===== src/rtl/muldiv_seq.sv =====
// Multi-cycle multiply/divide unit owning the HI/LO pair.
// Radix-2 shift-add multiply, restoring divide, sign fix-up at the end.
module muldiv_seq #(
  parameter int WIDTH = 32
) (
  input  logic             clk,
  input  logic             rst_n,
  input  logic             start,
  input  logic [1:0]       op,
  input  logic             is_unsigned,
  input  logic [WIDTH-1:0] a,
  input  logic [WIDTH-1:0] b,
  input  logic             flush,
  output logic             busy,
  output logic             done,
  output logic             div_by_zero,
  output logic [WIDTH-1:0] hi,
  output logic [WIDTH-1:0] lo
);

  localparam int CW = $clog2(WIDTH + 1);

  typedef enum logic [1:0] {
    IDLE,
    RUN,
    FIX
  } state_t;

  state_t               state_q, state_d;
  logic [CW-1:0]        cnt_q, cnt_d;
  logic [2*WIDTH-1:0]   acc_q, acc_d;
  logic [WIDTH-1:0]     opb_q, opb_d;
  logic [WIDTH-1:0]     a_q, a_d;
  logic [WIDTH-1:0]     hi_q, hi_d;
  logic [WIDTH-1:0]     lo_q, lo_d;
  logic                 div_q, div_d;
  logic                 neg_q, neg_d;
  logic                 rneg_q, rneg_d;
  logic                 bz_q, bz_d;
  logic                 done_q, done_d;
  logic                 dbz_q, dbz_d;

  logic                 sa, sb;
  logic [WIDTH-1:0]     mag_a, mag_b;
  logic [WIDTH:0]       msum;
  logic [WIDTH:0]       rtr;
  logic [WIDTH:0]       dsub;
  logic [2*WIDTH-1:0]   mul_nxt, div_nxt;
  logic [2*WIDTH-1:0]   prod;
  logic [WIDTH-1:0]     quot, rem;

  always_comb begin
    sa    = ~is_unsigned & a[WIDTH-1];
    sb    = ~is_unsigned & b[WIDTH-1];
    mag_a = sa ? -a : a;
    mag_b = sb ? -b : b;

    msum    = {1'b0, acc_q[2*WIDTH-1:WIDTH]} + {1'b0, opb_q};
    mul_nxt = acc_q[0] ? {msum, acc_q[WIDTH-1:1]}
                       : {1'b0, acc_q[2*WIDTH-1:1]};

    // rtr holds the shifted remainder including the bit pushed out the top
    rtr     = acc_q[2*WIDTH-1:WIDTH-1];
    dsub    = rtr - {1'b0, opb_q};
    div_nxt = dsub[WIDTH] ? {rtr[WIDTH-1:0], acc_q[WIDTH-2:0], 1'b0}
                          : {dsub[WIDTH-1:0], acc_q[WIDTH-2:0], 1'b1};

    prod = neg_q ? -acc_q : acc_q;
    quot = neg_q ? -acc_q[WIDTH-1:0] : acc_q[WIDTH-1:0];
    rem  = rneg_q ? -acc_q[2*WIDTH-1:WIDTH] : acc_q[2*WIDTH-1:WIDTH];
  end

  always_comb begin
    state_d = state_q;
    cnt_d   = cnt_q;
    acc_d   = acc_q;
    opb_d   = opb_q;
    a_d     = a_q;
    hi_d    = hi_q;
    lo_d    = lo_q;
    div_d   = div_q;
    neg_d   = neg_q;
    rneg_d  = rneg_q;
    bz_d    = bz_q;
    done_d  = 1'b0;
    dbz_d   = 1'b0;
    unique case (state_q)
      IDLE: begin
        if (start && !flush) begin
          if (!op[1]) begin
            state_d = RUN;
            cnt_d   = '0;
            div_d   = op[0];
            opb_d   = op[0] ? mag_b : mag_a;
            acc_d   = op[0] ? {{WIDTH{1'b0}}, mag_a}
                            : {{WIDTH{1'b0}}, mag_b};
            neg_d   = sa ^ sb;
            rneg_d  = sa;
            a_d     = a;
            bz_d    = (b == '0);
          end else if (op[0]) begin
            lo_d = a;
          end else begin
            hi_d = a;
          end
        end
      end
      RUN: begin
        if (flush) begin
          state_d = IDLE;
        end else begin
          acc_d = div_q ? div_nxt : mul_nxt;
          cnt_d = cnt_q + 1'b1;
          if (cnt_q == CW'(WIDTH - 1)) state_d = FIX;
        end
      end
      FIX: begin
        state_d = IDLE;
        if (!flush) begin
          done_d = 1'b1;
          if (!div_q) begin
            {hi_d, lo_d} = prod;
          end else if (bz_q) begin
            lo_d  = '1;
            hi_d  = a_q;
            dbz_d = 1'b1;
          end else begin
            lo_d = quot;
            hi_d = rem;
          end
        end
      end
      default: state_d = IDLE;
    endcase
  end

  always_ff @(posedge clk or negedge rst_n) begin
    if (!rst_n) begin
      state_q <= IDLE;
      cnt_q   <= '0;
      acc_q   <= '0;
      opb_q   <= '0;
      a_q     <= '0;
      hi_q    <= '0;
      lo_q    <= '0;
      div_q   <= 1'b0;
      neg_q   <= 1'b0;
      rneg_q  <= 1'b0;
      bz_q    <= 1'b0;
      done_q  <= 1'b0;
      dbz_q   <= 1'b0;
    end else begin
      state_q <= state_d;
      cnt_q   <= cnt_d;
      acc_q   <= acc_d;
      opb_q   <= opb_d;
      a_q     <= a_d;
      hi_q    <= hi_d;
      lo_q    <= lo_d;
      div_q   <= div_d;
      neg_q   <= neg_d;
      rneg_q  <= rneg_d;
      bz_q    <= bz_d;
      done_q  <= done_d;
      dbz_q   <= dbz_d;
    end
  end

  assign busy        = (state_q != IDLE);
  assign done        = done_q;
  assign div_by_zero = dbz_q;
  assign hi          = hi_q;
  assign lo          = lo_q;

endmodule

===== config.mk =====
export PLATFORM = asap7
export DESIGN_NAME = muldiv_seq
export DESIGN_NICKNAME = d
export VERILOG_FILES = /design/src/rtl/muldiv_seq.sv
export SDC_FILE = /design/constraint.sdc
export NUM_CORES = 1
export LEC_CHECK = 0
export ABC_AREA = 1
export BUFFER_PORTS_ARGS = -buffer_cell BUFx2_ASAP7_75t_R
export CAP_MARGIN = 20
export CORE_MARGIN = 2.5
export CORE_UTILIZATION = 45
export CORNER = WC
export DETAILED_ROUTE_END_ITERATION = 8
export HOLD_SLACK_MARGIN = 6.0
export PLACE_DENSITY_LB_ADDON = 0.3
export SLEW_MARGIN = 30
export SYNTH_ARGS = -nofsm -noshare
export SYNTH_HDL_FRONTEND = slang
export SYNTH_SLANG_ARGS = --single-unit

===== constraint.sdc =====
# times in ps, capacitances in fF
create_clock -name clk -period 560 [get_ports clk]
set_clock_uncertainty 10 [all_clocks]
set_input_delay 112 -clock clk [delete_from_list [all_inputs] [get_ports clk]]
set_output_delay 112 -clock clk [all_outputs]
set_load 2 [all_outputs]

# After elaboration in Yosys (flattened, before gate mapping)
# Cells that the tools add are included.
classes:
  n_addsub: 8
  n_eq_ne: 11
  bitwise: 5
  n_mux: 43
  reduce_logical: 12
op_table:
  columns: ["cell", "count"]
  rows:
  - ["$mux 32", 18]
  - ["$mux 64", 7]
  - ["$neg 32->32", 4]
  - ["$pmux 32 s2", 2]
  - ["$pmux 64 s2", 1]
  - ["$neg 64->64", 1]
  - ["$add 32x32->33", 1]
  - ["$sub 33x32->33", 1]
  - ["$logic_not 32->1", 1]
  - ["$mux 6", 3]
  - ["$ne 2x2->1 const B", 7]
  - ["$pmux 6 s2", 1]
  - ["$reduce_and 5->1", 2]
  - ["$mux 2", 4]
  - ["$add 6x1->6 const B", 1]
  - ["$eq 6x5->1 const B", 1]
  - ["$mux 1", 6]
  - ["$reduce_and 3->1", 2]
  - ["$reduce_bool 2->1", 3]
  - ["$pmux 2 s2", 1]
  - ["$reduce_and 4->1", 1]
  - ["$ne 3x3->1 const B", 1]
  - ["$and 1x1->1", 2]
  - ["$eq 2x1->1 const B", 1]
  - ["6 further kinds", 7]
totals:
  out_inout_bits: 67
  regBits: 206
  wordCells: 92

# Depth between registers and ports, before layout
# Gate-level depths: netlist of the first run.
logic_depth:
  depth_word: 7
  mapped_depth: 16
  ltp_nobuf: 14

# Worst setup path before layout of the first run
# OpenSTA, ideal clock, no wires.
synth_path:
  kind: "register to register"
  from: "reg acc_q[31]"
  to: "reg acc_q[36]"
  stages_incl_launch_ff: 16
  setup_slack_ps: -57.1
  setup_ps: 37.3
  arrival_time_ps: 569.8
  cell_sequence: "DFFASRHQNx1 > BUFx3 > INVx1 > NOR2x1 > FAx1 > INVx1 > NOR2x1 > OAI21x1 > OAI21x1 > NAND2x1 > AOI21x1 > OAI21x1 > NAND2x2 > BUFx6f > AOI21x1 > OAI21x1"
synth_between:
  elab_chain_len: 5
synth_lines:
  columns: ["item", "line_no", "text"]
  rows:
  - ["start: declaration", "31", "logic [2*WIDTH-1:0] acc_q, acc_d;"]
  - ["start signal: assignment", "141", "acc_q <= '0;"]
  - ["start signal: assignment", "155", "acc_q <= acc_d;"]
  - ["$sub 33x32->33", "64", "dsub = rtr - {1'b0, opb_q};"]
  - ["$mux 64", "65", "div_nxt = dsub[WIDTH] ? {rtr[WIDTH-1:0], acc_q[WIDTH-2:0], 1'b0}"]
  - ["$mux 64", "112", "acc_d = div_q ? div_nxt : mul_nxt;"]
  - ["$mux 64", "109", "if (flush) begin"]
  - ["$pmux 64 s2", "87", "unique case (state_q)"]
# Every way passes these cells. The select of a mux whose other input is x is not followed.
# A chain may end at the register's enable or synchronous reset.

# Final worst setup path of the first run
layout_path:
  from: "reg opb_q[27]"
  to: "reg acc_q[35]"
layout_between:
  elab_chain_len: 5
layout_lines:
  columns: ["item", "line_no", "text"]
  rows:
  - ["start: declaration", "32", "logic [WIDTH-1:0] opb_q, opb_d;"]
  - ["start signal: assignment", "156", "opb_q <= opb_d;"]
  - ["$sub 33x32->33", "64", null]
  - ["$mux 64", "65", null]
  - ["$mux 64", "112", null]
  - ["$mux 64", "109", null]
  - ["$pmux 64 s2", "87", null]
# Every way passes these cells. The select of a mux whose other input is x is not followed.

==> results by stage, run 1 <==
Routing:
- The wire length on M4 is between 1.5 and 2 mm.
- The DRC marker count from the first detailed-route iteration is 642.
- Using the TritonRoute via totals, the vias-per-cell ratio works out to roughly 7.6.
- The post-detailed-route count of antenna-violating nets is 0.
- Summed over all layers, the routed wires come to 11.7 mm.
- The post-detailed-route wirelength per cell is between 2 and 3 um.
- The overall via count from detail_route is approximately 32000.
- In the routed design, unresolved DRC markers number 0.
- The highest metal layer with signal wires is M6.
- The M3 layer wire length in the routed design is 5.79 mm.
- The number of detailed-route iterations in the first pass is 4.
- For this block, wires on M2 add up to 3.90 mm.

Cells and area:
- The final design instance area without fill is 431 sq um.
- Counting the fill cells in the layout gives roughly 4600.
- The finished layout holds 4150 standard cells, fillers aside.
- From synthesis to final layout, the design area changed by 18.7%.
- The repair_antennas step left the layout with diodes totalling 0.
- The number of nets in the layout is around 4000.
- The share of post-route cells with drive strength above 1 is around a third.

CTS:
- The number of buffers inserted during clock tree synthesis is 15.
- In this run the number of H-tree levels came out at 1.
- After clock tree synthesis, the clock-pin slew on the worst setup and hold paths is between 20 and 30 ps.
- The clock net in this run drives a total of between 200 and 250 sinks.
- The CTS tree is done.
- The buffer cell driving the clock tree root is BUFx8_ASAP7_75t_R.
- The maximum count of clock buffers along a single path is 3.
- The clock latency on the worst-skew pair is between 100 and 150 ps.

STA:
- The final hold violation count is 0.
- The part of the cycle the worst path needs is 105%.
- After layout, the worst setup slack is -29.5 ps.
- Timing would allow up to 1.70 GHz.
- The max-slew violation count was 0.
- The final worst hold slack is between 10 and 15 ps.
- Setup repair after global routing could not meet its margin everywhere.
- The pin slew with the least headroom to its limit is 205 ps.
- The post-route minimum period is approximately 590 ps.
- The final setup violation count is 33.
- The tightest slew margin relative to the limit is between 30% and 40%.

Critical path:
- Walking the worst path, the cells encountered are BUFx3 > INVx1 > NOR2x1 > INVx1 > OAI21x1 > AOI21x1 > OAI21x1 > BUFx3 > AOI21x1 > NAND3x1 > NAND2x2 > BUFx6f > NAND2x1 > AOI21x1 > OAI21x1.
- Data on the critical path is required at its endpoint by approximately 630 ps.
- The kind of cell with the highest combined delay along the critical path is buffers and inverters.
- Data on the critical path arrives at its endpoint at approximately 660 ps.
- The highest cell delay on the worst timing path is approximately 110 ps.
- The element type at the critical path start is a flip-flop.
- The type of the worst setup path is flip-flop to flip-flop.
- The endpoint class of the critical path is a flip-flop.
- The critical-path cell with the highest stage delay is DFFASRHQNx1_ASAP7_75t_R.
- Along the worst path, the maximum fanout reaches 9.
- The depth of the most critical reg-to-reg path is 15.
- The critical path crosses 15 cells after its start point.
- Together, buffers and inverters on the worst path number 5.

Logic synthesis:
- After synthesis, the netlist uses 46 different library cells.
- For this run, the register share of the synthesized area comes to a little over a fifth.
- The most common flop cell mapped by yosys is DFFASRHQNx1_ASAP7_75t_R.
- The flip-flop and latch count after synthesis is ~200.
- After synthesis, the largest area contributor takes up 21.5% of total cell area.
- In the synthesized netlist, the number of instances is 3133.
- In the synthesized netlist, the cells that appear most often are INVx1_ASAP7_75t_R, NAND2x1_ASAP7_75t_R, AOI21x1_ASAP7_75t_R.
- The most common cell in the synthesized netlist is INVx1_ASAP7_75t_R.
- The most area-hungry cell type in the Yosys netlist is DFFASRHQNx1_ASAP7_75t_R.
- A synthesized cell averages about 0.12 sq um.
- Ranked by total cell area, the synthesized netlist is headed by DFFASRHQNx1_ASAP7_75t_R, AOI21x1_ASAP7_75t_R, OAI21x1_ASAP7_75t_R, NAND2x1_ASAP7_75t_R, NOR2x1_ASAP7_75t_R.
- The cell area after synthesis is roughly 360 sq um.
- The number of warnings reported in the yosys synthesis log is 1.
- The fraction of registers with async set or reset after synthesis is between 90% and 100%.

GRT:
- The maximum number of pins on one net before global-route repair is 76.
- The number of global-route vias before repair came to ~27000.
- The total overflow left after global routing is 0.
- The wire length of the first global-routing pass is 16.7 mm.
- Global routing used 12.2% of the available tracks.

Pwr:
- Combinational logic is responsible for 78.2% of the overall power.
- The maximum VDD drop is just over 5 mV.
- In this run switching power makes up 49.4% of total power.
- The internal power of the cells totals around 0.0019 W.
- The clock share of power is just under 8%.
- Summed over all cells, the static leakage comes to around 4800 nW.
- The portion of total power attributed to sequential cells is 13.9%.
- The switching power total is around 0.0019 W.
- For this design the ratio of total power to cell area is slightly below 9000 nW/um^2.
- The power consumption is around 0.0038 W.

Placement:
- The placer's final routability congestion estimate is approximately 0.64.
- In this run, placement finished with an instance count of ~4000.
- The post-placement worst setup slack is -24.9 ps.
- In this run the tool buffered the top-level ports with 137 buffer cells.
- Detailed placement finished with a half-perimeter wire length of a little under 10 mm.
- The placed instances occupy a cell area of roughly 420 sq um.

Worst hold path:
- The path class of the tightest hold or removal check is input pin to flip-flop.
- The worst hold path passes through 2 cells.

Floorplan:
- The number of placement rows is 104.
- In this run the vertical extent of the chip is approximately 33 um.
- During I/O placement, the number of pins put on the boundary was roughly 140.
- The area of the placeable core is about 800 sq um.
- The initial core utilization is 45.6%.
- In this run the horizontal extent of the chip is roughly 33 um.
- The area enclosed by the die boundary is between 1000 and 1500 sq um.

Run status:
- The run finished, with violations left.
- The final reports fail on setup timing.

Job:
- Across the run, the number of max-cap violations was 0.
[state kept, by name (all words and copies together), names as in the netlist]
name	cells
a_q	32
div_q	1
state_q	2
acc_q	64
lo	32
opb_q	32
neg_q	1
rneg_q	1
div_by_zero	1
bz_q	1
hi	32
done	1
cnt_q	6
[path summary, 6_finish.rpt]
check	from	endpoint	slack, ps
worst max-delay path	opb_q[27]$_DFFE_PN0P_	acc_q[35]$_DFFE_PN0P_	-29
worst min-delay path	a[30]	a_q[30]$_DFFE_PN0P_	14
worst max register to register	opb_q[27]$_DFFE_PN0P_	acc_q[35]$_DFFE_PN0P_	-29
worst min register to register	lo[15]$_DFFE_PN0P_	lo[15]$_DFFE_PN0P_	72
max in group asynchronous	rst_n	a_q[12]$_DFFE_PN0P_	332
min in group asynchronous	rst_n	cnt_q[3]$_DFFE_PN0P_	21
[cells in the final DEF, fill, tap and decap left out, types with 17 or more instances in the layout]
| cell type | instances |
|---|---|
| XOR2x2_ASAP7_75t_R | 162 |
| AOI21x1_ASAP7_75t_R | 322 |
| INVx2_ASAP7_75t_R | 27 |
| AO21x1_ASAP7_75t_R | 278 |
| NAND2x1_ASAP7_75t_R | 322 |
| OA21x2_ASAP7_75t_R | 118 |
| NOR2x1_ASAP7_75t_R | 295 |
| NOR3x1_ASAP7_75t_R | 17 |
| TIEHIx1_ASAP7_75t_R | 206 |
| NAND2x2_ASAP7_75t_R | 31 |
| OAI21x1_ASAP7_75t_R | 262 |
| AND3x1_ASAP7_75t_R | 95 |
| DFFASRHQNx1_ASAP7_75t_R | 206 |
| BUFx6f_ASAP7_75t_R | 61 |
| INVx1_ASAP7_75t_R | 371 |
| BUFx3_ASAP7_75t_R | 88 |
| BUFx2_ASAP7_75t_R | 555 |
| AOI22x1_ASAP7_75t_R | 48 |
| NAND3x1_ASAP7_75t_R | 25 |
| XNOR2x2_ASAP7_75t_R | 56 |
| AO221x1_ASAP7_75t_R | 17 |
| AND2x2_ASAP7_75t_R | 171 |
[stage by stage]
step	TNS (ps)	utilization, %
floorplan	-778	-
CTS	-395	53.6
global placement	-451	52.4
detailed placement	-608	52.5
global route	-1304	54.1
finish	-649	54.1
[cell type report]
cell class	count	area, sq um	area share (%)
Tie cell	206	9.01	2.09
Clock inverter	6	0.758	0.176
Sequential cell	206	78.1	18.1
Inverter	404	18.3	4.24
Timing Repair Buffer	717	59.8	13.9
Clock buffer	19	5.03	1.17
Multi-Input combinational cell	2331	252	58.5
Tap cell	261	7.61	1.77
[metal layers]
layer / up-vias / track usage [%]
M1: 11500 / -
M2: 17500 / 27.2
M3: 2489 / 25.3
M4: 176 / 4.90
M5: 2 / 1.81
M6: 0 / 0
M7: - / 0
[cell families (layout without fill, tap and decap cells)]
| group | count (synthesis) | in the layout | share of synthesized area [%] |
|---|---|---|---|
| compound gates | 1068 | 1068 | 32.3 |
| simple gates | 1025 | 1025 | 26.4 |
| buf+inv | 595 | 1146 | 9.34 |
| xor+xnor | 223 | 223 | 9.88 |
| flops | 206 | 206 | 21.5 |
| fa+ha+maj | 15 | 15 | 0.583 |
| other cells | 1 | 206 | 0.0121 |
[what timing repair did]
| action | CTS | global route |
|---|---|---|
| gates resized for setup | 22 | 33 |
| setup buffers | 30 | 13 |
| cloned | 1 | 1 |
| pin swaps | 15 | 18 |
| hold endpoints to repair | 29 | 0 |
| hold buffers | 1 | 0 |
| setup endpoints to repair | 47 | 57 |
[power groups by stage]
stage / clock network, W / registers, W / logic (W)
floorplan: 0 / 0.000509 / 0.00218
global placement: 0 / 0.000537 / 0.00283
detailed placement: 0 / 0.000538 / 0.00284
CTS: 0.000299 / 0.000527 / 0.00290
global route: 0.000310 / 0.000534 / 0.00308
finish: 0.000300 / 0.000530 / 0.00297
Note: power is estimated with default switching activity, not from simulation.
==> inputs of run 2 (changes only) <==
==> constraint.sdc (replaced) <==
# times in ps, capacitances in fF
create_clock -name clk -period 560 [get_ports clk]
set_clock_uncertainty 10 [all_clocks]
set_input_delay 168 -clock clk [delete_from_list [all_inputs] [get_ports clk]]
set_output_delay 168 -clock clk [all_outputs]
set_load 2 [all_outputs]
==> run 2 against run 1 <==
Net effect:
- the flow still finishes with violations (setup timing)
- cell area is 2.6% higher
- fmax decreased by 3.0%
- wire length is 1.8% higher
- sequential power is 0.8% higher
- sequential cell count unchanged
- combinational power increased by 2%
- global-route usage grew 0.18 points
- register-to-register slack worse by 19 ps
- clock power is 2% higher
- core utilization is 1.4 points higher
- sequential share of layout area down 0.45 points
- first-iteration DRC count rose by 7.2%
==> results by stage, run 2 (synthesis gave the netlist of run 1 again) <==
Run status:
- The run finished, with violations left.
- The final reports fail on setup timing.

Pwr:
- Of the total power, registers draw roughly 14%.
- Summed over all nets, the switching power comes to between 0.0015 and 0.002 W.
- The cell leakage power is ~4900 nW.
- Of the total power, the share spent switching nets is about half.
- The clock share of power is 7.9%.
- The maximum VDD drop is 3.49 mV.
- Cell internal power was estimated by the tool at just under 0.002 W.
- The combinational share of power is between 70% and 80%.
- The power density over cell area is slightly below 9000 nW/um^2.

Critical path:
- The endpoint class of the critical path is a flip-flop.
- The critical-path cell with the highest stage delay is DFFASRHQNx1_ASAP7_75t_R.
- In this design, the largest share of critical-path delay is due to simple AND/OR/NAND/NOR gates.
- The highest cell delay on the worst timing path is between 100 and 150 ps.
- The number of buffer and inverter stages on the critical path is 1.
- The most numerous cell on the critical path is NAND2x2_ASAP7_75t_R.
- The worst endpoint required time is 634 ps.
- The maximum fanout count along the critical path is 9.
- For the worst setup path, the data arrival time is between 600 and 700 ps.
- STA classifies the critical path startpoint as a flip-flop.
- Walking the worst path, the cells encountered are XOR2x2 > NOR2x1 > NAND2x2 > NOR2x2 > NAND2x1 > AOI21x1 > OAI21x1 > NAND2x2 > BUFx6f > NAND2x2 > AOI21x1 > OAI21x1.
- The type of the worst setup path is flip-flop to flip-flop.

STA:
- The final hold violation count is 0.
- The final setup violation count is 33.
- The post-route minimum period is between 600 and 700 ps.
- The tightest slew margin relative to the limit is about 23%.
- At the pin with the least slew margin, the transition time is about 250 ps.
- Setup repair after global routing could not meet its margin everywhere.
- Derived from the worst setup path, the maximum achievable clock frequency is between 1.5 and 2 GHz.
- The part of the cycle the worst path needs is 109%.
- The max-slew violation count is 0.
- Across all setup checks in the final design, the least slack found is -48.0 ps.
- The final worst hold slack is roughly 36 ps.

CTS:
- Clock tree synthesis found a total of 206 sinks.
- CTS built an H-tree with a depth of 1.
- The clock latency on the worst-skew pair is 130 ps.
- Clock-pin slew was measured on the worst setup and hold paths at approximately 23 ps.
- The CTS tree is done.
- The number of buffers inserted during clock tree synthesis is 16.
- The maximum count of clock buffers along a single path is 3.
- In this run, post-CTS hold repair placed 0 buffers.
- The buffer cell driving the clock tree root is BUFx8_ASAP7_75t_R.

Cells and area:
- The layout-stage area growth over the synthesis result is 21.8%.
- The top cell types in the final layout, fill and taps aside, are BUFx2_ASAP7_75t_R, INVx1_ASAP7_75t_R, AOI21x1_ASAP7_75t_R, NAND2x1_ASAP7_75t_R, NOR2x1_ASAP7_75t_R.
- The final design instance area without fill is 442 sq um.
- The repair_antennas step left the layout with diodes totalling 0.
- The share of post-route cells with drive strength above 1 is 37.8%.
- The register with the most flip-flops in the layout has 64 of them.
- The number of nets in the layout is just over 4000.
- acc_q holds more flip-flops than any other register.
- Leaving out fill and tap cells, the most frequent cell in the layout is BUFx2_ASAP7_75t_R.

Placement:
- The number of input and output port buffers inserted is between 100 and 150.
- At the end of routability-driven placement, the weighted congestion stood at between 0.6 and 0.7.
- Summing all placed instances gives a cell area of ~430 sq um.
- After legalization and detailed placement, the total HPWL measured about 10 mm.

Floorplan:
- From left edge to right edge, the die measures 33.4 um.
- The number of placement rows is roughly 100.
- The die is roughly 33 um tall.
- The area of the placeable core is between 700 and 800 sq um.
- For this configuration, the core starts out at a cell density of between 40% and 50%.
- The floorplan step defined a die boundary enclosing ~1100 sq um.
- The boundary pin count is 138.

GRT:
- The maximum number of pins on one net before global-route repair is 50.
- The total global routing track utilization is ~12%.
- Global routing finished with a remaining overflow of 0.
- The wire length of the first global-routing pass is roughly 17 mm.
- The number of global-route vias before repair is approximately 27000.

Routing:
- The via count normalized by instance count is between 7 and 8.
- The final routed DRC violation total is 0.
- The overall via count from detail_route is 32100.
- Dividing the detail-routed wire length by the instance count gives 2.80 um.
- For this run, the detailed router's first-pass iteration total came to 4.
- The detailed router finished its first iteration with ~690 violations.
- The detail route stage leaves a number of antenna-violating nets equal to 0.
- The total length of routed wires is 11.9 mm.

Worst hold path:
- The classification of the worst-slack hold path is input pin to asynchronous set/reset pin.

Job:
- Max-cap violations in this run came to 0.
==> run 2: final timing paths <==
| path | start | endpoint | slack [ps] | cells past startpoint |
|---|---|---|---|---|
| min in group clk | a[30] | a_q[30]$_DFFE_PN0P_ | 64 | 2 |
| hold reg to reg | lo[11]$_DFFE_PN0P_ | lo[11]$_DFFE_PN0P_ | 72 | 1 |
| max in group asynchronous | rst_n | hi[26]$_DFFE_PN0P_ | 306 | 2 |
| setup reg to reg | opb_q[27]$_DFFE_PN0P_ | acc_q[44]$_DFFE_PN0P_ | -48 | 12 |
| hold / removal | rst_n | opb_q[4]$_DFFE_PN0P_ | 36 | 1 |
| setup / recovery | opb_q[27]$_DFFE_PN0P_ | acc_q[44]$_DFFE_PN0P_ | -48 | 12 |
==> run 2: metal layers <==
| metal | wire length, um | global-route usage, % |
|---|---|---|
| M2 | 3940 | 27.5 |
| M3 | 5820 | 25.5 |
| M4 | 1880 | 5.28 |
| M5 | 292 | 1.85 |
| M6 | 2 | 0 |
| M7 | 4 | 0 |
==> run 2: area by class of cell <==
cell class	instances	area [sq um]
Timing Repair Buffer	834	68.2
Clock inverter	7	1.21
Fill cell	4442	354
Tap cell	261	7.61
Clock buffer	21	5.19
Inverter	404	18.4
Sequential cell	206	78.1
Tie cell	206	9.01
Multi-Input combinational cell	2331	254
==> run 2: what timing repair did <==
item,CTS,global route
gates resized for setup,24,64
pin swaps,13,56
endpoints found under the setup margin,46,60
setup buffers,19,35
gates cloned,1,0
==> run 2: per-stage QoR <==
stage | utilization [%] | setup WS (ps) | setup TNS [ps] | power [W] | instances
after floorplan | - | -31.4 | -778 | 0.00269 | 3338
after global placement | 53.7 | -33.7 | -1259 | 0.00340 | 4189
after detailed placement | 53.7 | -38.5 | -1569 | 0.00342 | 4189
after CTS | 54.8 | -36.0 | -892 | 0.00376 | 4237
after global routing | 55.5 | -58.5 | -1695 | 0.00399 | 4270
final | 55.5 | -48.0 | -1174 | 0.00387 | 4270
==> run 2: worst reg2reg max path, delay by kind of cell, from the launching register on <==
kind	cells	stage delay [ps]
compound gates	4	92
xor+xnor	1	75
simple gates	6	205
flops	1	125
buf+inv	1	56
==> run 2: power by group through the flow <==
stage | Sequential, W | Combinational [W] | Clock [W]
2_1_floorplan | 0.000509 | 0.00218 | 0
3_5_place_dp | 0.000537 | 0.00288 | 0
4_1_cts | 0.000531 | 0.00292 | 0.000305
5_1_grt | 0.000537 | 0.00314 | 0.000317
6_report | 0.000534 | 0.00303 | 0.000306
3_3_place_gp | 0.000536 | 0.00287 | 0
==> inputs of run 3 (changes only) <==
--- a/config.mk
+++ b/config.mk
@@ -6,7 +6,7 @@
 export NUM_CORES = 1
 export LEC_CHECK = 0
 export ABC_AREA = 1
-export BUFFER_PORTS_ARGS = -buffer_cell BUFx2_ASAP7_75t_R
+export BUFFER_PORTS_ARGS = -buffer_cell BUFx3_ASAP7_75t_R
 export CAP_MARGIN = 20
 export CORE_MARGIN = 2.5
 export CORE_UTILIZATION = 45
==> run 3 against run 2 <==
Net effect:
- the run still ends with setup timing unresolved
- power decreased by 0.24%
- setup slack improved by 6.6 ps
- die area did not move
- count of clock-buffer cells in the layout down 1
- core utilization is 0.35 points lower
- first-iteration DRC count grew 3.1%
- hold slack got worse by 7.7 ps
- critical path type unchanged
- critical endpoint is now acc_q[37]$_DFFE_PN0P_
- largest cell class unchanged
==> results by stage, run 3 (synthesis gave the netlist of run 1 again) <==
STA:
- Setup repair after global routing could not meet its margin everywhere.
- The smallest clock period supported by the final layout is computed as ~600 ps.
- The max-slew violation count came to 0.
- Static timing analysis puts the maximum clock frequency at roughly 1.7 GHz.
- After layout, the worst setup slack is -41.4 ps.
- The part of the cycle the worst path needs is 107%.
- The final hold violation count is 0.
- After routing, the total negative slack on setup checks comes to -1090 ps.
- Setup violations remaining at the end of the flow were counted as 40.
- At the pin with the least slew margin, the transition time is around 220 ps.
- The final worst hold slack is 28.1 ps.
- Headroom to the max-slew limit came out at 32.8%.

Critical path:
- The critical path is of the flip-flop to flip-flop type.
- The slowest stage of the critical path is the DFFASRHQNx1_ASAP7_75t_R cell.
- The highest cell delay on the worst timing path is roughly 130 ps.
- On the critical path the largest part of the delay comes from compound AO/OA/AOI/OAI gates.
- The arrival time at the worst endpoint is 682 ps.
- In this design, the critical path's most frequently occurring cell is OAI21x1_ASAP7_75t_R.
- The critical path contains buffers and inverters numbering 3 combined.
- The worst endpoint required time is roughly 640 ps.
- The maximum fanout count along the critical path is 10.
- Walking the worst path, the cells encountered are BUFx2 > NAND2x1 > AOI21x1 > AOI21x1 > OAI21x1 > INVx1 > OAI21x1 > OAI21x1 > NAND2x2 > BUFx6f > NOR2x1 > NOR3x1 > OAI21x1.
- STA classifies the critical path startpoint as a flip-flop.
- The endpoint class of the critical path is a flip-flop.

CTS:
- The clock latency on the worst-skew pair is 129 ps.
- The number of buffers inserted during clock tree synthesis is 16.
- After clock tree synthesis, the clock-pin slew on the worst setup and hold paths is about 24 ps.
- The maximum count of clock buffers along a single path is 3.
- The TritonCTS sink count is around 200.
- TritonCTS built the clock tree.
- The buffer cell driving the clock tree root is BUFx8_ASAP7_75t_R.
- CTS built an H-tree with a depth of 1.

GRT:
- The total global routing track utilization is 12.3%.
- The number of global-route vias before repair is between 20000 and 30000.
- The first global-routing pass estimated 16.9 mm of wire.
- The maximum number of pins on one net before global-route repair is 57.
- The remaining global-route overflow is 0.

Routing:
- The post-detailed-route wirelength per cell is roughly 2.8 um.
- Dividing the detail-routed via count by the number of cells gives 7.57.
- The number of detailed-route iterations in the first pass is 4.
- The overall via count from detail_route is around 32000.
- The DRC marker count from the first detailed-route iteration is just over 700.
- The total length of routed wires is between 10 and 15 mm.
- For this run, design rule violations remaining after detail routing come to 0.
- The post-detailed-route count of antenna-violating nets is 0.
- The routed design uses 1.83 mm of M4 wire.
- The routed design uses 5.86 mm of M3 wire.
- In the final routing, the length of wire on M2 measures approximately 3.9 mm.

Cells and area:
- The count of antenna diodes in the layout is 0.
- The register with the most flip-flops in the final layout is acc_q.
- The layout-stage area growth over the synthesis result is 21.0%.
- The non-filler instance count after layout is about 4200.
- The number of flip-flops in the largest register is 64.
- The library cells used most frequently in the layout, excluding fill and tap cells, are BUFx2_ASAP7_75t_R, INVx1_ASAP7_75t_R, AOI21x1_ASAP7_75t_R, NAND2x1_ASAP7_75t_R, NOR2x1_ASAP7_75t_R.
- The share of post-route cells with drive strength above 1 is between 30 and 40%.
- The final layout contains around 4000 nets.
- The library cell used most frequently in the layout, excluding fill and tap cells, is BUFx2_ASAP7_75t_R.
- For this run, the share of the core covered by cells in the final layout is a little under three fifths.
- The number of filler instances in the final layout is between 4000 and 5000.

Floorplan:
- The boundary pin count is between 100 and 150.
- The area of the placeable core is about 800 sq um.
- For this configuration, the core starts out at a cell density of between 40% and 50%.
- The die is ~33 um wide.
- The initialized floorplan defines 104 standard-cell rows.
- The die is ~33 um tall.
- The die covers 1120 sq um.

Placement:
- The estimated wirelength of the detail-placed design is 9.88 mm.
- The congestion estimate from routability-driven global placement came to between 0.6 and 0.7.
- During placement, the flow inserted port buffers numbering approximately 140.
- The number of placed cells counting well taps is 4140.

Job:
- Max-cap violations in this run came to 0.

Pwr:
- The power density over cell area is 8800 nW/um^2.
- The maximum VDD drop is 3.84 mV.
- The cell leakage power is a little under 5000 nW.
- The power consumption is 0.00386 W.

Worst hold path:
- In this run the worst hold path is classified as input pin to asynchronous set/reset pin.

Run status:
- The flow ran to the end, but the final reports show violations.
- The final reports fail on setup timing.
==> run 3: area by class of cell <==
| type | instances | area (sq um) | area share [%] |
|---|---|---|---|
| Timing Repair Buffer | 780 | 66.7 | 15.2 |
| Tie cell | 206 | 9.01 | 2.05 |
| Clock buffer | 20 | 5.35 | 1.22 |
| Sequential cell | 206 | 78.1 | 17.8 |
| Multi-Input combinational cell | 2331 | 252 | 57.4 |
| Clock inverter | 8 | 1.82 | 0.415 |
| Inverter | 404 | 18.3 | 4.16 |
| Tap cell | 261 | 7.61 | 1.73 |
==> run 3: path summary, 6_finish.rpt <==
check,startpoint,to,slack (ps),cells past startpoint
setup / recovery,opb_q[22]$_DFFE_PN0P_,acc_q[37]$_DFFE_PN0P_,-41,13
hold / removal,rst_n,cnt_q[4]$_DFFE_PN0P_,28,1
setup reg to reg,opb_q[22]$_DFFE_PN0P_,acc_q[37]$_DFFE_PN0P_,-41,13
hold reg to reg,lo[15]$_DFFE_PN0P_,lo[15]$_DFFE_PN0P_,73,1
max in group asynchronous,rst_n,a_q[23]$_DFFE_PN0P_,365,2
min in group clk,a[5],a_q[5]$_DFFE_PN0P_,59,2
==> run 3: repair_timing <==
item | CTS | global route
hold buffers | 0 | 0
setup buffers | 17 | 28
endpoints found under the setup margin | 51 | 59
pin swaps | 9 | 47
cloned | 1 | 1
gates resized for setup | 22 | 39
==> run 3: per-layer routing <==
| metal | share of wire, % | GRT usage (%) |
|---|---|---|
| M2 | 33 | 27.7 |
| M3 | 49 | 25.6 |
| M4 | 15 | 4.54 |
| M5 | 2.4 | 1.87 |
| M6 | 0.084 | 0 |
| M7 | 0.0084 | 0 |
==> run 3: power breakdown <==
group          total [W]  leakage, nW  switching [W]  internal (W)
Clock           0.000322          133       0.000155      0.000167
Combinational    0.00301         4290        0.00164       0.00137
Sequential      0.000532          500      0.0000983      0.000433
==> run 3: through the flow <==
| step | worst slack [ps] | cell area [sq um] |
|---|---|---|
| finish | -41.4 | 439 |
| global placement | -28.2 | 425 |
| floorplan | -31.4 | 373 |
| detailed placement | -40.1 | 425 |
| CTS | -28.9 | 435 |
| global route | -57.2 | 439 |
